`src/rtl/mult_accum_pkg.sv`:
```
// Shared definitions for the multiply-accumulate block: FSM encoding and
// default widths. The ALU top also uses the state encoding for status logic.
package mult_accum_pkg;

    typedef enum logic [1:0] {
        ST_IDLE = 2'd0,
        ST_RUN  = 2'd1,
        ST_DONE = 2'd2
    } state_t;

    localparam int ACC_W_DEF    = 16;
    localparam int CNT_W_DEF    = 8;
    localparam int SATURATE_DEF = 1;

endpackage

```
`src/rtl/mult_accum_sat_adder.sv`:
```
// Combinational W-bit + 8-bit unsigned adder with carry-out detection and
// optional clamp to all-ones when the carry fires.
module sat_adder #(
    parameter int W        = 16,
    parameter int SATURATE = 1
) (
    input  logic [W-1:0] a,
    input  logic [7:0]   b,
    output logic [W-1:0] sum,
    output logic         carry
);

    logic [W:0] raw_s;

    // Wide add, carry is the overflow indication; clamp or wrap the result
    always_comb begin
        raw_s = {1'b0, a} + {{(W-7){1'b0}}, b};
        carry = raw_s[W];
        if (raw_s[W] && (SATURATE != 0)) begin
            sum = {W{1'b1}};
        end else begin
            sum = raw_s[W-1:0];
        end
    end

endmodule

```
`src/rtl/mult_accum.sv`:
```
// Accumulates a host-specified number of 8-bit multiplier products into a
// wide register and presents the total with sticky error/overflow flags on a
// valid/ready result port.
module mult_accum
    import mult_accum_pkg::*;
#(
    parameter int ACC_W    = ACC_W_DEF,
    parameter int CNT_W    = CNT_W_DEF,
    parameter int SATURATE = SATURATE_DEF
) (
    input  logic             clk,
    input  logic             rst_n,
    input  logic             start,
    input  logic [CNT_W-1:0] len,
    input  logic             abort,
    input  logic             in_valid,
    output logic             in_ready,
    input  logic [7:0]       in_product,
    input  logic             in_err,
    output logic             out_valid,
    input  logic             out_ready,
    output logic [ACC_W-1:0] out_sum,
    output logic             out_err,
    output logic             out_ovf,
    output logic             busy
);

    state_t             state_r;
    logic [ACC_W-1:0]   acc_r;
    logic [CNT_W-1:0]   rem_r;
    logic               err_r;
    logic               ovf_r;
    logic [ACC_W-1:0]   add_sum_s;
    logic               add_carry_s;

    sat_adder #(
        .W        (ACC_W),
        .SATURATE (SATURATE)
    ) u_add (
        .a     (acc_r),
        .b     (in_product),
        .sum   (add_sum_s),
        .carry (add_carry_s)
    );

    // FSM, product counter, accumulator and sticky flags; abort wins over all
    always_ff @(posedge clk or negedge rst_n) begin
        if (!rst_n) begin
            state_r <= ST_IDLE;
            acc_r   <= {ACC_W{1'b0}};
            rem_r   <= {CNT_W{1'b0}};
            err_r   <= 1'b0;
            ovf_r   <= 1'b0;
        end else if (abort) begin
            state_r <= ST_IDLE;
            acc_r   <= {ACC_W{1'b0}};
            rem_r   <= {CNT_W{1'b0}};
            err_r   <= 1'b0;
            ovf_r   <= 1'b0;
        end else begin
            case (state_r)
                ST_IDLE: begin
                    if (start) begin
                        acc_r <= {ACC_W{1'b0}};
                        err_r <= 1'b0;
                        ovf_r <= 1'b0;
                        if (len != {CNT_W{1'b0}}) begin
                            rem_r   <= len;
                            state_r <= ST_RUN;
                        end else begin
                            // empty run: report a zero sum straight away
                            rem_r   <= {CNT_W{1'b0}};
                            state_r <= ST_DONE;
                        end
                    end
                end
                ST_RUN: begin
                    // in_ready is high for the whole RUN state
                    if (in_valid) begin
                        acc_r <= add_sum_s;
                        err_r <= err_r | in_err;
                        ovf_r <= ovf_r | add_carry_s;
                        rem_r <= rem_r - {{(CNT_W-1){1'b0}}, 1'b1};
                        if (rem_r == {{(CNT_W-1){1'b0}}, 1'b1}) begin
                            state_r <= ST_DONE;
                        end
                    end
                end
                ST_DONE: begin
                    if (out_ready) begin
                        state_r <= ST_IDLE;
                    end
                end
                default: begin
                    state_r <= ST_IDLE;
                end
            endcase
        end
    end

    // Handshake and status outputs decode directly from the state register;
    // result fields are the accumulator and flag registers themselves
    assign in_ready  = (state_r == ST_RUN);
    assign out_valid = (state_r == ST_DONE);
    assign busy      = (state_r != ST_IDLE);
    assign out_sum   = acc_r;
    assign out_err   = err_r;
    assign out_ovf   = ovf_r;

endmodule

```
`config.mk`:
```
export PLATFORM = asap7
export DESIGN_NAME = mult_accum
export DESIGN_NICKNAME = d
export VERILOG_FILES = /design/src/rtl/mult_accum_pkg.sv /design/src/rtl/mult_accum_sat_adder.sv /design/src/rtl/mult_accum.sv
export SDC_FILE = /design/constraint.sdc
export NUM_CORES = 1
export LEC_CHECK = 0
export ABC_AREA = 1
export BUFFER_PORTS_ARGS = -buffer_cell BUFx4_ASAP7_75t_R
export CAP_MARGIN = 25
export CORE_MARGIN = 1.5
export CORE_UTILIZATION = 45
export CORNER = TC
export CTS_BUF_LIST = BUFx4_ASAP7_75t_R
export DETAILED_ROUTE_END_ITERATION = 8
export PLACE_DENSITY = 0.73
export SLEW_MARGIN = 0
export SYNTH_ARGS = -nofsm -noshare
export SYNTH_HDL_FRONTEND = slang
export SYNTH_HIERARCHICAL = 1
export SYNTH_MINIMUM_KEEP_SIZE = 0
export SYNTH_SLANG_ARGS = --single-unit
```
`constraint.sdc`:
```
# times in ps, capacitances in fF
create_clock -name clk -period 400 [get_ports clk]
set_input_delay 20 -clock clk [delete_from_list [all_inputs] [get_ports clk]]
set_output_delay 20 -clock clk [all_outputs]
set_load 1 [all_outputs]
```
`asap7_excerpts/config.mk`:
```
# Some lines of asap7/config.mk
# The design's config.mk overrides what is set with ?=.
export DONT_USE_CELLS          = *x1p*_ASAP7* *xp*_ASAP7*
export DONT_USE_CELLS          += SDF* ICG*
export IO_PLACER_H             ?= M4
export IO_PLACER_V             ?= M5
export MIN_ROUTING_LAYER       ?= M2
export MIN_CLK_ROUTING_LAYER   ?= M4
export MAX_ROUTING_LAYER       ?= M7
```
`asap7_excerpts/tech.lef`:
```
# Some lines of asap7/lef/asap7_tech_1x_201209.lef
LAYER M2
  TYPE ROUTING ;
  DIRECTION HORIZONTAL ;
  WIDTH 0.018 ;
  PITCH 0.045 0.036 ;
END M2
LAYER M3
  TYPE ROUTING ;
  DIRECTION VERTICAL ;
  PITCH 0.036 ;
  WIDTH 0.018 ;
END M3
LAYER M4
  TYPE ROUTING ;
  DIRECTION HORIZONTAL ;
  PITCH 0.048 ;
  WIDTH 0.024 ;
END M4
LAYER M5
  TYPE ROUTING ;
  DIRECTION VERTICAL ;
  PITCH 0.048 ;
  WIDTH 0.024 ;
END M5
LAYER M6
  TYPE ROUTING ;
  DIRECTION HORIZONTAL ;
  PITCH 0.064 ;
  WIDTH 0.032 ;
END M6
LAYER M7
  TYPE ROUTING ;
  DIRECTION VERTICAL ;
  PITCH 0.064 ;
  WIDTH 0.032 ;
  TYPE ROUTING ;
  DIRECTION VERTICAL ;
END M7
# Some lines of asap7/lef/asap7sc7p5t_28_R_1x_220121a.lef
SITE asap7sc7p5t
  CLASS CORE ;
  SIZE 0.054 BY 0.270 ;
END asap7sc7p5t
```
`asap7_excerpts/setRC.tcl`:
```
# Some lines of asap7/setRC.tcl
# kohm/um and fF/um, for estimates until the routed wires are extracted.
set_layer_rc -layer M2 -resistance 4.62311E-02 -capacitance 1.84542E-01
set_layer_rc -layer M3 -resistance 3.63251E-02 -capacitance 1.53955E-01
set_layer_rc -layer M4 -resistance 2.03083E-02 -capacitance 1.89434E-01
set_layer_rc -layer M5 -resistance 1.93005E-02 -capacitance 1.71593E-01
set_layer_rc -layer M6 -resistance 1.18619E-02 -capacitance 1.76146E-01
set_layer_rc -layer M7 -resistance 1.25311E-02 -capacitance 1.47030E-01
set_wire_rc -signal -resistance 3.23151E-02 -capacitance 1.73323E-01
set_wire_rc -clock -resistance 5.13971E-02 -capacitance 1.44549E-01
```
`asap7_excerpts/cells.lib`:
```
/* Excerpt of the cell library that the flow read, with its values unchanged. It holds, for a
   selection of cell families, the type with the most instances after synthesis of run 1. It also
   covers part of the worst setup path after synthesis of run 1. Some of that path's arcs have their
   delay table, in full. Of an arc's conditions, only those that set its delay on the path are kept.
   The other tables are samples, cut to their first index points. All files have the units and
   conditions of the first. Other cells, attributes and tables are omitted. */
/* asap7/lib/NLDM/asap7sc7p5t_INVBUF_RVT_TT_nldm_220122.lib.gz */
library (asap7sc7p5t_INVBUF_RVT_TT_nldm_211120) {
  delay_model : table_lookup;
  capacitive_load_unit (1,ff);
  leakage_power_unit : "1pW";
  time_unit : "1ps";
  voltage_unit : "1V";
  nom_temperature : 25;
  nom_voltage : 0.7;
  operating_conditions (PVT_0P7V_25C) {
    process : 1;
    temperature : 25;
    voltage : 0.7;
  }
  lu_table_template (delay_template_7x7_x1) {
    variable_1 : input_net_transition;
    variable_2 : total_output_net_capacitance;
  }
  cell (INVx1_ASAP7_75t_R) {
    area : 0.04374;
    leakage_power () {
      value : 51.1588;
    }
    pin (Y) {
      direction : output;
      function : "!A";
      timing () {
        related_pin : "A";
        timing_sense : negative_unate;
        timing_type : combinational;
        cell_fall (delay_template_7x7_x1) {
          index_1 ("5, 10, 20, 40, 80, 160, 320");
          index_2 ("0.72, 1.44, 2.88, 5.76, 11.52, 23.04, 46.08");
          values ( \
            "6.00518, 8.39622, 13.0781, 22.4237, 41.1426, 78.379, 153.031", \
            "7.71302, 10.1596, 14.8368, 24.1492, 42.761, 80.0613, 154.617", \
            "10.1061, 13.3743, 18.4017, 27.697, 46.399, 83.5346, 158.105", \
            "13.269, 17.8226, 24.5832, 35.049, 53.655, 90.7296, 165.181", \
            "17.3575, 23.7179, 33.1966, 47.1425, 68.0362, 105.158, 179.514", \
            "22.5185, 31.2389, 44.3655, 63.7283, 92.1292, 134.491, 208.906", \
            "28.6074, 40.4989, 58.5851, 85.3283, 124.678, 182.428, 267.697" \
          );
        }
      }
    }
    pin (A) {
      direction : input;
      capacitance : 0.619928;
      rise_capacitance : 0.619928;
      fall_capacitance : 0.619647;
    }
  }
}
/* asap7/lib/NLDM/asap7sc7p5t_OA_RVT_TT_nldm_211120.lib.gz */
library (asap7sc7p5t_OA_RVT_TT_nldm_211120) {
  lu_table_template (delay_template_7x7_x1) {
    variable_1 : input_net_transition;
    variable_2 : total_output_net_capacitance;
  }
  cell (OAI21x1_ASAP7_75t_R) {
    area : 0.11664;
    leakage_power () {
      value : 140.085;
    }
    pin (Y) {
      direction : output;
      function : "(!A1 * !A2) + (!B)";
    }
    pin (A1) {
      direction : input;
      capacitance : 1.1124;
      rise_capacitance : 1.1124;
      fall_capacitance : 1.09705;
    }
    pin (A2) {
      direction : input;
      capacitance : 0.952497;
      rise_capacitance : 0.952497;
      fall_capacitance : 0.952422;
    }
    pin (B) {
      direction : input;
      capacitance : 1.25069;
      rise_capacitance : 1.24855;
      fall_capacitance : 1.25069;
    }
  }
  cell (OAI22x1_ASAP7_75t_R) {
    area : 0.1458;
    pin (Y) {
      direction : output;
      function : "(!A1 * !A2) + (!B1 * !B2)";
      timing () {
        related_pin : "B1";
        timing_sense : negative_unate;
        timing_type : combinational;
        when : "(A1 * A2 * !B2)";
        cell_rise (delay_template_7x7_x1) {
          index_1 ("5, 10, 20, 40, 80, 160, 320");
          index_2 ("0.72, 1.44, 2.88, 5.76, 11.52, 23.04, 46.08");
          values ( \
            "12.1589, 14.997, 20.6218, 31.7974, 54.1219, 98.6756, 187.822", \
            "13.4976, 16.3431, 21.9972, 33.1611, 55.5217, 100.104, 189.222", \
            "16.0716, 18.9829, 24.6691, 35.9012, 58.2005, 102.816, 191.979", \
            "20.0724, 23.5159, 29.8229, 41.0828, 63.6485, 108.322, 197.21", \
            "25.8012, 30.104, 37.6969, 51.0261, 74.3839, 118.89, 208.129", \
            "33.9399, 39.559, 49.408, 65.8228, 93.3456, 140.7, 230.165", \
            "45.9407, 53.0924, 65.8847, 86.9499, 121.151, 178.092, 272.694" \
          );
        }
      }
    }
    pin (A1) {
      direction : input;
      capacitance : 1.07027;
      rise_capacitance : 1.05422;
      fall_capacitance : 1.07027;
    }
    pin (A2) {
      direction : input;
      capacitance : 1.2082;
      rise_capacitance : 1.2082;
      fall_capacitance : 1.20629;
    }
    pin (B1) {
      direction : input;
      capacitance : 0.978748;
      rise_capacitance : 0.977069;
      fall_capacitance : 0.978748;
    }
    pin (B2) {
      direction : input;
      capacitance : 1.12179;
      rise_capacitance : 1.12179;
      fall_capacitance : 1.1063;
    }
  }
}
/* asap7/lib/NLDM/asap7sc7p5t_SIMPLE_RVT_TT_nldm_211120.lib.gz */
library (asap7sc7p5t_SIMPLE_RVT_TT_nldm_211120) {
  lu_table_template (delay_template_7x7_x1) {
    variable_1 : input_net_transition;
    variable_2 : total_output_net_capacitance;
  }
  power_lut_template (power_template_7x7_x1) {
    variable_1 : input_transition_time;
    variable_2 : total_output_net_capacitance;
  }
  cell (NAND2x1_ASAP7_75t_R) {
    area : 0.08748;
    leakage_power () {
      value : 91.2355;
    }
    pin (Y) {
      direction : output;
      function : "(!A) + (!B)";
      internal_power () {
        related_pin : "B";
        rise_power (power_template_7x7_x1) {
          index_1 ("5, 10");
          index_2 ("0.72, 1.44, 2.88");
          values ( \
            "0.193895, 0.201608, 0.207855", \
            "0.186267, 0.19231, 0.1993" \
          );
        }
      }
    }
    pin (A) {
      direction : input;
      capacitance : 0.990183;
      rise_capacitance : 0.990183;
      fall_capacitance : 0.953971;
    }
    pin (B) {
      direction : input;
      capacitance : 0.990331;
      rise_capacitance : 0.988843;
      fall_capacitance : 0.990331;
    }
  }
  cell (NAND2x2_ASAP7_75t_R) {
    area : 0.1458;
    pin (Y) {
      direction : output;
      function : "(!A) + (!B)";
      timing () {
        related_pin : "A";
        timing_sense : negative_unate;
        timing_type : combinational;
        cell_rise (delay_template_7x7_x1) {
          index_1 ("5, 10, 20, 40, 80, 160, 320");
          index_2 ("1.44, 2.88, 5.76, 11.52, 23.04, 46.08, 92.16");
          values ( \
            "10.308, 13.3441, 19.0595, 30.568, 53.4593, 99.1586, 190.513", \
            "12.0015, 14.9962, 20.89, 32.3737, 55.2773, 100.898, 192.259", \
            "15.6461, 18.69, 24.5359, 36.0475, 58.9927, 104.532, 195.885", \
            "21.1904, 25.2834, 32.0861, 43.7188, 66.3631, 112.205, 203.298", \
            "28.903, 34.6813, 43.8463, 58.3173, 81.7271, 126.992, 217.873", \
            "40.2223, 47.9293, 60.3941, 80.5302, 110.895, 157.637, 248.58", \
            "56.9282, 67.1518, 84.3181, 111.403, 153.341, 214.891, 310.729" \
          );
        }
      }
    }
    pin (A) {
      direction : input;
      capacitance : 1.92205;
      rise_capacitance : 1.92205;
      fall_capacitance : 1.84754;
    }
    pin (B) {
      direction : input;
      capacitance : 2.03952;
      rise_capacitance : 2.03814;
      fall_capacitance : 2.03952;
    }
  }
  cell (NOR2x1_ASAP7_75t_R) {
    area : 0.08748;
    leakage_power () {
      value : 82.0628;
    }
    pin (Y) {
      direction : output;
      function : "(!A * !B)";
    }
    pin (A) {
      direction : input;
      capacitance : 1.00136;
      rise_capacitance : 0.963743;
      fall_capacitance : 1.00136;
    }
    pin (B) {
      direction : input;
      capacitance : 1.01718;
      rise_capacitance : 1.01718;
      fall_capacitance : 1.01471;
    }
  }
}
```
# Yosys cells after proc, flatten, opt, wreduce, memory -nomap -nowiden
# Index checks and enable logic that the tools add are counted.
[op_classes]
addsub = 2
multipliers = 0
n_div = 0
n_lt_le_gt_ge = 0
eq_ne = 7
n_shift = 0
n_mux = 24
bitwise_logic = 2
reduce_logical = 6
[ops]
columns = ["cell", "n"]
rows = [
  ["16-bit two-way mux", 4],
  ["8-bit two-way mux", 4],
  ["16-bit case mux with 2 select lines", 1],
  ["16-bit by 8-bit adder with 17-bit output", 1],
  ["8-bit case mux with 2 select lines", 1],
  ["2-bit two-way mux", 6],
  ["8-bit by 1-bit == test with 1-bit output (second input constant)", 1],
  ["8-bit nonzero test", 1],
  ["8-bit by 1-bit subtractor with 8-bit output (second input constant)", 1],
  ["3-bit by 2-bit inequality test with 1-bit output (second input constant)", 2],
  ["3-bit inequality test (second input constant)", 2],
  ["2-bit case mux with 3 select lines", 1],
  ["1-bit two-way mux", 5],
  ["1-bit case mux with 2 select lines", 2],
  ["4-bit AND reduction", 1],
  ["3-bit AND reduction", 1],
  ["3-bit nonzero test", 1],
  ["2-bit by 1-bit == test with 1-bit output (second input constant)", 1],
  ["2-bit == test (second input constant)", 1],
  ["2-bit zero test", 1],
  ["1-bit OR", 2],
  ["2-bit nonzero test", 1],
]
[totals]
reg_bits = 28
latch_bits = 0
mem_bits_rw = 0
mem_bits_ro = 0
in_bits = 23
out_inout_bits = 21
wordCells = 46
mem_count = 0

# Logic depth before layout (Yosys ltp)
# Gate-level depths: netlist of run 1.
[depth]
word_depth = 5
ltp_mapped = 11
ltp_nobuf = 11

# Cells and area by module
# Netlist of run 1, hierarchy kept.
[by_module_without_submodules]
columns = ["mod", "instances", "cells_each", "area_each_um2", "seq_area_each_um2"]
rows = [
  ["mult_accum", 1, 194, 25.588, 10.614],
  ["sat_adder", 1, 159, 16.257, 0.000],
]

# Least setup slack after synthesis of run 1
# Ideal clock, no wire load.
[synth_path]
path_kind = "register to register"
from = "register acc_r[1], in the netlist out_sum[1]"
to = "register acc_r[7], in the netlist out_sum[7]"
setup_time_ps = 27.9
t_arrival_ps = 313.1
required_time_ps = 372.1
slack_ps = 59.1
path_stages_with_launch = 12
path_buffers = 1
synth_period_minus_slack_ps = 340.9
cell_sequence = "DFFASRHQNx1 -> INVx1 -> INVx1 -> FAx1 -> NAND3x2 -> NAND2x2 -> AOI21x1 -> OR2x2 -> BUFx12f -> NAND2x2 -> INVx1 -> OAI22x1"
[synth_via]
elab_chain_cells = 5
[synth_lines]
columns = ["item", "line", "source"]
rows = [
  ["start, declared", "mult_accum.sv:29", "logic [ACC_W-1:0] acc_r;"],
  ["start signal, assigned", "mult_accum.sv:50", "acc_r <= {ACC_W{1'b0}};"],
  ["start signal, assigned", "mult_accum.sv:56", "acc_r <= {ACC_W{1'b0}};"],
  ["start signal, assigned", "mult_accum.sv:64", "acc_r <= {ACC_W{1'b0}};"],
  ["16-bit by 8-bit adder with 17-bit output", "mult_accum_sat_adder.sv:17", "raw_s = {1'b0, a} + {{(W-7){1'b0}}, b};"],
  ["16-bit two-way mux", "mult_accum_sat_adder.sv:19", "if (raw_s[W] && (SATURATE != 0)) begin"],
  ["net add_sum_s[7]", "mult_accum.sv:33", "logic [ACC_W-1:0] add_sum_s;"],
  ["16-bit two-way mux", "mult_accum.sv:79", "if (in_valid) begin"],
  ["16-bit case mux with 2 select lines", "mult_accum.sv:61", "case (state_r)"],
  ["16-bit two-way mux", "mult_accum.sv:54", "end else if (abort) begin"],
]
# The timed path passes the listed nets, and every way through them passes these cells. The select of a mux whose other input is x is not followed.
# A chain may end at the register's enable or synchronous reset.

# Worst setup path after layout of run 1
# Same ends and word-level chain as after synthesis.

# The excerpt's cells in the synthesized netlist of run 1
[synth_cell_usage]
columns = ["lib_cell", "n", "area_um2"]
rows = [
  ["INVx1", 78, 3.412],
  ["NAND2x1", 46, 4.024],
  ["NOR2x1", 44, 3.849],
  ["OAI21x1", 31, 3.616],
  ["OAI22x1", 18, 2.624],
  ["NAND2x2", 12, 1.750],
  ["types not in the excerpt (26)", 124, 22.570],
  ["all cells", 353, 41.845],
]

# Worst setup path after synthesis of run 1, arc by arc
# Ideal clock, no wire load.
[synth_launch]
path_kind = "register to register"
launch_clk_at_ps = 0.0
[synth_path_arcs]
columns = ["lib_cell", "pins", "edges", "input_slew_ps", "output_load_fF", "arc_delay_ps", "t_out_ps"]
rows = [
  ["DFFASRHQNx1", "CLK to QN", "rise to fall", 0.0, 1.83, 58.8, 58.8],
  ["INVx1", "A to Y", "fall to rise", 30.5, 2.83, 24.6, 83.5],
  ["INVx1", "A to Y", "rise to fall", 31.2, 4.73, 28.3, 111.7],
  ["FAx1", "A to CON", "fall to rise", 36.8, 3.35, 49.4, 161.1],
  ["NAND3x2", "C to Y", "rise to fall", 78.2, 4.14, 22.7, 183.8],
  ["NAND2x2", "B to Y", "fall to rise", 24.7, 1.80, 15.5, 199.3],
  ["AOI21x1", "A2 to Y", "rise to fall", 16.7, 4.80, 22.4, 221.7],
  ["OR2x2", "B to Y", "fall to fall", 35.1, 2.34, 34.0, 255.7],
  ["BUFx12f", "A to Y", "fall to fall", 14.8, 15.80, 23.6, 279.3],
  ["NAND2x2", "A to Y", "fall to rise", 15.0, 0.62, 12.1, 291.4],
  ["INVx1", "A to Y", "rise to fall", 11.2, 0.98, 8.9, 300.3],
  ["OAI22x1", "B1 to Y", "fall to rise", 9.6, 0.56, 12.8, 313.1],
]
[synth_capture]
t_arrival_ps = 313.1
required_time_ps = 372.1
slack_ps = 59.1

==> results of run 1 <==
-- per-layer routing --
layer | track usage (%) | vias up | share of wire [%]
M7 | 0 | - | 0
M6 | 0 | 0 | 0
M5 | 1.36 | 0 | 2.5
M4 | 1.72 | 18 | 7.5
M3 | 13.8 | 125 | 52
M2 | 14.1 | 1616 | 38
M1 | - | 1217 | -
-- worst register-to-register path, stage delays in order, from the launching register on --
cell and delay, ps:
DFFASRHQNx1 70, INVx1 25, INVx1 30, FAx1 54, NAND3x2 24, NAND2x2 17, AOI21x1 23, OR2x2 61
NAND2x2 27, INVx1 13, OAI22x1 15
-- flip-flops by register name, indices dropped and copies added (netlist names) --
signal,count
rem_r,8
out_sum,16
out_ovf,1
state_r,2
out_err,1
-- power by group --
group          total (mW)  switching [mW]  internal [mW]
Sequential          0.102          0.0242         0.0775
Combinational       0.251           0.153         0.0974
Clock              0.0407          0.0263         0.0144
-- final timing paths --
path	start	to	cells past startpoint
max	out_sum[1]	out_sum[7]	10
min	out_ready	state_r[1]	4
max reg2reg	out_sum[1]	out_sum[7]	10
min reg2reg	out_sum[10]	out_sum[10]	1
max in group asynchronous	rst_n	out_sum[13]	3
min in group asynchronous	rst_n	rem_r[4]	3
-- area by class of cell --
class                           instances  share of cell area (%)
Clock buffer                            3                   0.619
Clock inverter                          1                   0.118
Inverter                               81                    7.28
Multi-Input combinational cell        236                    53.5
Sequential cell                        28                    21.4
Tap cell                               70                    4.12
Tie cell                               28                    2.47
Timing Repair Buffer                   53                    10.4
-- through the flow --
stage | cells | setup WS, ps | hold slack, ps
final | 500 | 21.3 | 0.202
after global placement | 488 | 41.5 | 35.7
after global routing | 500 | 11.8 | 1.62
after floorplan | 380 | 59.1 | -1.16
after CTS | 500 | 24.5 | 0.326
after detailed placement | 488 | 28.2 | 36.8
-- logic make-up (layout without fill, tap and decap cells) --
| group | count (synthesis) | in the layout | synth area share [%] |
|---|---|---|---|
| and+or+nand+nor | 134 | 134 | 31.8 |
| buffers and inverters | 88 | 138 | 11.2 |
| AOI/OAI and AO/OA | 83 | 83 | 24.2 |
| DFF | 28 | 28 | 25.4 |
| xor gates and xnor gates | 17 | 17 | 6.52 |
| adders and majority gates | 2 | 2 | 0.801 |
| other | 1 | 28 | 0.105 |
-- placed cells by master, fill, tap and decap left out, drive strengths merged --
master,Yosys,layout
FA,1,1
OA21,1,1
AOI21,23,23
AOI211,2,2
XOR2,11,11
AO21,7,7
OR3,2,2
AOI22,1,1
XNOR2,6,6
OR4,2,2
NOR3,3,3
AND2,11,11
NAND2,58,58
DFFASRHQN,28,28
NOR2,45,45
BUF,7,56
AND3,3,3
OAI22,18,18
INV,81,82
AND4,1,1
MAJ,1,1
NAND3,6,6
TIEHI,1,28
OAI21,31,31
OR2,3,3
==> flow_metrics.env, run 1 <==
export IMPL_rsz0062_at_grt="false"
export IMPL_max_stage_delay_ps=70
export IMPL_slowest_stage="DFFASRHQNx1"
export IMPL_synth_cell_types=32
export IMPL_worstSetupEndpointType="register"
export IMPL_first_pass_iters=3
export IMPL_cts_buffer_depth=2
export IMPL_drive_gt1_share_pct=24.9
export IMPL_cts_buffers=3
export IMPL_worst_pin_slew_ps=213
export IMPL_num_rows=35
export IMPL_cts_resized=0
export IMPL_crit_type="register to register"
export IMPL_setup_tns_ps=0
export IMPL_rrSetupSlack_ps=21
export IMPL_clock_fmax_mhz=2640
export IMPL_postPlaceCellArea_um2=48.6
export IMPL_crit_fanout=9
export IMPL_ys_seq_area_share_pct=25.4
export IMPL_relSlewSlack_pct=33.3
export IMPL_worstHoldPathType="input pin to register"
export IMPL_cp_required_ps=438
export IMPL_avgSynthCellArea_um2=0.119
export IMPL_finClkSkew_ps=5.20
export IMPL_grt_usage_pct=6.44
export IMPL_run_status="complete, no violations"
export IMPL_vias=2976
export IMPL_chipHeight_um=12.6
export IMPL_fin_util_pct=54.5
export IMPL_wl_m2_um=311
export IMPL_coreArea_um2=90.8
export IMPL_async_reset_ff_share_pct=100
export IMPL_regArea_um2=10.6
export IMPL_yosysWarnings=33
export IMPL_initial_core_util_pct=46.1
export IMPL_synth_cells=353
export IMPL_wl_um=813
export IMPL_yosysMostFrequentCell="INVx1"
export IMPL_grt_pass1_vias=2985
export IMPL_slew_viol_final=0
export IMPL_setup_violations=0
export IMPL_syn_cell_area_um2=41.8
export IMPL_wl_m4_um=61
export IMPL_ir_drop_v=0.00222
export IMPL_holdBufCountCts=8
export IMPL_die_width_um=12.6
export IMPL_cts_sinks=28
export IMPL_htreeDepth=1
export IMPL_grt_pass1_wl_mm=1.40
export IMPL_wl_per_cell_um=1.63
export IMPL_cpLargestDelayFamily="simple AND/OR/NAND/NOR gates"
export IMPL_post_cts_setup_buffer_count=0
export IMPL_grt_max_degree=29
export IMPL_nets=455
export IMPL_finalHoldViolCount=0
export IMPL_multiInputGateArea_um2=26.5
export IMPL_yosysTopAreaCell="DFFASRHQNx1"
export IMPL_drc_errors=0
export IMPL_ys_top_cells_by_area="DFFASRHQNx1 25%, NAND2x1 9.6%, NOR2x1 9.2%"
export IMPL_drv_cap=0
export IMPL_via_per_inst=5.95
export IMPL_p_leak_nw=37.5
export IMPL_post_route_period_util_pct=94.7
export IMPL_total_power_mw=0.393
export IMPL_insertion_delay_ps=57
export IMPL_routed_wl_m3_um=419
export IMPL_ys_flop_type="DFFASRHQNx1"
export IMPL_die_area_um2=160
export IMPL_synth_top_area_share_pct=25.4
export IMPL_worst_path_buf_inv=3
export IMPL_fillers=499
export IMPL_crit_top_cell="INVx1"
export IMPL_gp_congestion=0.538
export IMPL_drtIter0Drc=39
export IMPL_n_antenna_cell=0
export IMPL_period_needed_ps=379
export IMPL_finish_instance_area_um2=49.5
export IMPL_pin_count=44
export IMPL_power_density_mw_per_mm2=7940
export IMPL_crit_arrival_ps=417
export IMPL_cts_tree="built"
export IMPL_areaGrowthSynthToFinish_pct=18.3
export IMPL_drtAntennaViolNets=0
export IMPL_clk_pin_slew_ps=32
export IMPL_worstPathCellList="INVx1 -> INVx1 -> FAx1 -> NAND3x2 -> NAND2x2 -> AOI21x1 -> OR2x2 -> NAND2x2 -> INVx1 -> OAI22x1"
export IMPL_synth_top_cells_by_count="78 x INVx1, 46 x NAND2x1, 44 x NOR2x1"
export IMPL_cp_start_kind="register"
export IMPL_ys_seq_elements=28
export IMPL_grt_overflow=0
export IMPL_io_buffers=43
export IMPL_place_hpwl_um=678
export IMPL_cts_root_buf="BUFx4"
Power figures use the tool's default switching activity.
==> run 2, diff against run 1 <==
--- a/config.mk
+++ b/config.mk
@@ -11,7 +11,6 @@
 export CORE_MARGIN = 1.5
 export CORE_UTILIZATION = 45
 export CORNER = TC
-export CTS_BUF_LIST = BUFx4_ASAP7_75t_R
 export DETAILED_ROUTE_END_ITERATION = 8
 export PLACE_DENSITY = 0.73
 export SLEW_MARGIN = 0
==> run 2 against run 1 <==
  * Hold slack better by 2.4 ps
  * Cell area increased by 0.21%
  * Non-clock buffer count rose by 1
  * Clock power up 4%
  * Flip-flop and latch count is the same
  * Die area unchanged
  * Critical path type unchanged
  * Critical endpoint unchanged
  * Largest cell class unchanged
==> flow_metrics.env, run 2 (synthesis gave the netlist of run 1 again) <==
export IMPL_hp_start="len[0]"
export IMPL_worst_slack_ps=20.3
export IMPL_vias=2980
export IMPL_drv_cap=0
export IMPL_crit_type="register to register"
export IMPL_gp_congestion=0.538
export IMPL_dp_slack_ps=28.2
export IMPL_n_antenna_cell=0
export IMPL_slew_viol_final=0
export IMPL_areaGrowthSynthToFinish_pct=18.5
export IMPL_grt_usage_pct=6.44
export IMPL_whs_ps=2.65
export IMPL_clock_fmax_mhz=2630
export IMPL_period_needed_ps=380
export IMPL_cts_root_buf="BUFx2"
export IMPL_drc_errors=0
export IMPL_cts_resized=0
export IMPL_ir_drop_v=0.00200
export IMPL_swShare_pct=51.6
export IMPL_place_hpwl_um=678
export IMPL_highest_layer="M5"
export IMPL_drtAntennaViolNets=0
export IMPL_pin_count=44
export IMPL_pwr_share_clk_pct=10.7
export IMPL_cts_tree="built"
export IMPL_pwr_share_seq_pct=25.7
export IMPL_finClkSkew_ps=7.70
export IMPL_wl_m4_um=63
export IMPL_grt_pass1_vias=2988
export IMPL_via_per_inst=5.95
export IMPL_post_route_period_util_pct=94.9
export IMPL_finish_instance_area_um2=49.6
export IMPL_wl_per_cell_um=1.62
export IMPL_worstSetupEndpointType="register"
export IMPL_rsz0062_at_grt="false"
export IMPL_cp_required_ps=439
export IMPL_clk_pin_slew_ps=52
export IMPL_grt_max_degree=29
export IMPL_hold_depth=4
export IMPL_chipHeight_um=12.6
export IMPL_switchingPower_mw=0.204
export IMPL_first_pass_iters=3
export IMPL_cts_buffers=3
export IMPL_drtIter0Drc=33
export IMPL_internal_power_mw=0.191
export IMPL_final_common_cell="INVx1"
export IMPL_num_rows=35
export IMPL_largest_register_ffs=16
export IMPL_die_area_um2=160
export IMPL_run_status="complete, no violations"
export IMPL_timing_rr_start="out_sum[1]"
export IMPL_p_leak_nw=37.6
export IMPL_die_width_um=12.6
export IMPL_pwr_share_comb_pct=63.7
export IMPL_cts_buffer_depth=2
export IMPL_ff2ff_path_depth=10
export IMPL_setup_tns_ps=0
export IMPL_wl_um=812
export IMPL_setup_violations=0
export IMPL_insertion_delay_ps=55
export IMPL_relSlewSlack_pct=33.1
export IMPL_power_density_mw_per_mm2=7960
export IMPL_initial_core_util_pct=46.1
export IMPL_coreArea_um2=90.8
export IMPL_routed_wl_m3_um=418
export IMPL_grt_overflow=0
export IMPL_final_cell_mix="78 x INVx1, 46 x NAND2x1, 44 x NOR2x1, 43 x BUFx4, 31 x OAI21x1"
export IMPL_cp_startpoint="out_sum[1]"
export IMPL_grt_pass1_wl_mm=1.41
export IMPL_cts_sinks=28
export IMPL_postPlaceCellArea_um2=48.6
export IMPL_fin_util_pct=54.6
export IMPL_nets=456
export IMPL_crit_arrival_ps=418
export IMPL_htreeDepth=1
export IMPL_crit_fanout=9
export IMPL_drive_gt1_share_pct=25.1
export IMPL_worstHoldPathType="input pin to register"
export IMPL_io_buffers=43
export IMPL_finalHoldViolCount=0
export IMPL_cp_start_kind="register"
export IMPL_worst_pin_slew_ps=214
export IMPL_wl_m2_um=308
-- run 2: cell types whose count changed in the layout (fill, tap and decap cells not counted) --
cell | previous run | this run
BUFx4 | 46 | 43
BUFx8 | 0 | 1
BUFx2 | 8 | 12
INVx2 | 3 | 2
-- run 2: layout make-up --
class	instances	area, um^2
Clock buffer	4	0.394
Fill cell	496	41.2
Inverter	81	3.60
Multi-Input combinational cell	236	26.5
Sequential cell	28	10.6
Tap cell	70	2.04
Tie cell	28	1.22
Timing Repair Buffer	54	5.22
-- run 2: critical path, cell delays in order (launching register included) --
cell and delay [ps]:
DFFASRHQNx1 75, INVx1 25, INVx1 29, FAx1 54, NAND3x2 24, NAND2x2 17
AOI21x1 23, OR2x2 61, NAND2x2 25, INVx1 13, OAI22x1 15
-- run 2: repair_timing --
action / 4_1_cts / 5_1_grt
hold buffers: 9 / 0
setup buffers: 0 / 0
hold endpoints to repair: 34 / 0
-- run 2: final timing paths --
check	endpoint	slack (ps)
min reg2reg	out_sum[10]	54
max	out_sum[7]	20
max reg2reg	out_sum[7]	20
min	rem_r[0]	3
min in group asynchronous	rem_r[4]	13
max in group asynchronous	out_sum[13]	348
-- run 2: metal layers --
| layer | track usage [%] | vias to the layer above |
|---|---|---|
| M5 | 1.34 | 0 |
| M4 | 1.69 | 21 |
| M7 | 0 | - |
| M3 | 13.8 | 130 |
| M6 | 0 | 0 |
| M1 | - | 1219 |
| M2 | 14.3 | 1610 |
-- run 2: power by group through the flow --
stage	Sequential, mW	Clock [mW]	Combinational (mW)
6_report	0.101	0.0422	0.251
5_1_grt	0.103	0.0443	0.266
4_1_cts	0.102	0.0424	0.253
3_5_place_dp	0.104	0	0.250
3_3_place_gp	0.104	0	0.247
2_1_floorplan	0.0971	0	0.221
-- run 2: per-stage QoR --
stage               power, mW  instances
detailed placement      0.354        488
finish                  0.395        501
global placement        0.351        488
global route            0.413        501
floorplan               0.318        380
CTS                     0.397        501
==> run 3, diff against run 2 <==
--- a/config.mk
+++ b/config.mk
@@ -8,6 +8,7 @@
 export ABC_AREA = 1
 export BUFFER_PORTS_ARGS = -buffer_cell BUFx4_ASAP7_75t_R
 export CAP_MARGIN = 25
+export CORE_ASPECT_RATIO = 1.25
 export CORE_MARGIN = 1.5
 export CORE_UTILIZATION = 45
 export CORNER = TC
==> run 3 against run 2 <==
  * Setup slack improved by 1.8 ps
  * Register-to-register slack improved by 2 ps
  * Count of clock-buffer cells in the layout did not move
  * Routed wire length fell by 1.4%
  * Via count fell by 0.13%
  * Flip-flop and latch count did not move
  * Hold slack improved by 0.98 ps
  * Sequential power barely moved
  * Critical path depth did not move
  * Global-route usage fell by 0.36 points
  * Highest routed layer unchanged
==> flow_metrics.env, run 3 (synthesis gave the netlist of run 1 again) <==
export IMPL_nets=459
export IMPL_gp_congestion=0.553
export IMPL_via_per_inst=5.81
export IMPL_postPlaceCellArea_um2=48.8
export IMPL_fillers=534
export IMPL_finalHoldViolCount=0
export IMPL_insertion_delay_ps=55
export IMPL_rrSetupSlack_ps=22
export IMPL_post_route_period_util_pct=94.5
export IMPL_drive_gt1_share_pct=25.6
export IMPL_timing_rr_start="out_sum[1]"
export IMPL_crit_top_cell="INVx1"
export IMPL_grt_pass1_vias=2867
export IMPL_setup_violations=0
export IMPL_holdPathEnd="rem_r[5]"
export IMPL_chipHeight_um=13.8
export IMPL_cts_tree="built"
export IMPL_crit_type="register to register"
export IMPL_place_inst=496
export IMPL_hp_start="len[5]"
export IMPL_largest_register_ffs=16
export IMPL_wl_um=801
export IMPL_wl_per_cell_um=1.56
export IMPL_grt_overflow=0
export IMPL_crit_fanout=9
export IMPL_period_needed_ps=378
export IMPL_first_pass_iters=2
export IMPL_cp_start_kind="register"
export IMPL_worst_slack_ps=22.1
export IMPL_hold_depth=5
export IMPL_dp_slack_ps=28.8
export IMPL_io_buffers=43
export IMPL_r2r_end="out_sum[7]"
export IMPL_relSlewSlack_pct=35.0
export IMPL_slew_viol_final=0
export IMPL_cp_required_ps=435
export IMPL_rsz0062_at_grt="false"
export IMPL_fin_util_pct=55.4
export IMPL_grt_pass1_wl_mm=1.31
export IMPL_worstPathCellList="INVx1 -> INVx1 -> FAx1 -> NAND3x2 -> NAND2x2 -> AOI21x1 -> OR2x2 -> NAND2x2 -> INVx1 -> OAI22x1"
export IMPL_ir_drop_v=0.00211
export IMPL_setup_tns_ps=0
export IMPL_worst_pin_slew_ps=208
export IMPL_n_antenna_cell=0
export IMPL_grt_usage_pct=6.08
export IMPL_max_stage_delay_ps=75
export IMPL_final_cells=512
export IMPL_run_status="complete, no violations"
export IMPL_die_width_um=11.6
export IMPL_die_area_um2=160
export IMPL_total_power_mw=0.396
export IMPL_final_cell_mix="78 x INVx1, 46 x NAND2x1, 44 x NOR2x1, 43 x BUFx4, 31 x OAI21x1"
export IMPL_cpLargestDelayFamily="simple AND/OR/NAND/NOR gates"
export IMPL_areaGrowthSynthToFinish_pct=19.6
export IMPL_num_rows=39
export IMPL_finish_instance_area_um2=50.1
export IMPL_worstHoldPathType="input pin to register"
export IMPL_final_common_cell="INVx1"
export IMPL_cts_root_buf="BUFx2"
export IMPL_drc_errors=0
export IMPL_clock_fmax_mhz=2650
export IMPL_p_leak_nw=37.8
export IMPL_cts_sinks=28
export IMPL_crit_arrival_ps=413
export IMPL_drv_cap=0
export IMPL_cts_buffers=3
export IMPL_finClkSkew_ps=6.70
export IMPL_worstSetupEndpointType="register"
export IMPL_clk_pin_slew_ps=53
export IMPL_coreArea_um2=90.4
export IMPL_whs_ps=3.62
export IMPL_initial_core_util_pct=46.3
export IMPL_place_hpwl_um=672
export IMPL_drtAntennaViolNets=0
export IMPL_pin_count=44
export IMPL_slowest_stage="DFFASRHQNx1"
export IMPL_vias=2976
export IMPL_drtIter0Drc=53
export IMPL_ff2ff_path_depth=10
export IMPL_cp_startpoint="out_sum[1]"
export IMPL_cts_buffer_depth=2
export IMPL_power_density_mw_per_mm2=7920
export IMPL_grt_max_degree=29
export IMPL_worst_path_buf_inv=3
export IMPL_htreeDepth=1
[run 3: tightest hold or removal path: cells and delay by family]
kind                   cells  cell delay (ps)
AND/OR/NAND/NOR            3               31
buffers and inverters      1               23
AO/OA/AOI/OAI              1                9
[run 3: timing repair]
item	in CTS	in global routing
gates resized for setup	0	0
endpoints found under the hold margin	34	2
setup buffers	0	0
hold buffers	10	2
setup endpoints to repair	0	0
[run 3: how the worst max path moves through the flow]
stage            endpoint  depth (start not counted)
3_5_place_dp   out_sum[7]                         10
2_1_floorplan  out_sum[7]                         11
5_1_grt        out_sum[7]                         10
6_report       out_sum[7]                         10
4_1_cts        out_sum[7]                         10
3_3_place_gp   out_sum[7]                         10
[run 3: power by group]
part	switching (mW)	internal, mW
clock network	0.0269	0.0162
logic	0.154	0.0980
registers	0.0243	0.0772
[run 3: metal layers]
layer / track usage (%) / wire length [um] / vias to the layer above
M1: - / - / 1225
M2: 11.3 / 282 / 1632
M3: 15.0 / 461 / 98
M4: 1.44 / 39 / 21
M5: 1.23 / 17 / 0
M6: 0 / 0 / 0
M7: 0 / 0 / -
[run 3: cell type report]
type | instances | area, um^2 | area share [%]
clock buffers | 4 | 0.394 | 0.786
well taps | 78 | 2.27 | 4.54
repair buffers | 57 | 5.44 | 10.9
inverters | 81 | 3.60 | 7.19
multi-input cells | 236 | 26.5 | 53.0
flip-flops and latches | 28 | 10.6 | 21.2
tie cells | 28 | 1.22 | 2.45
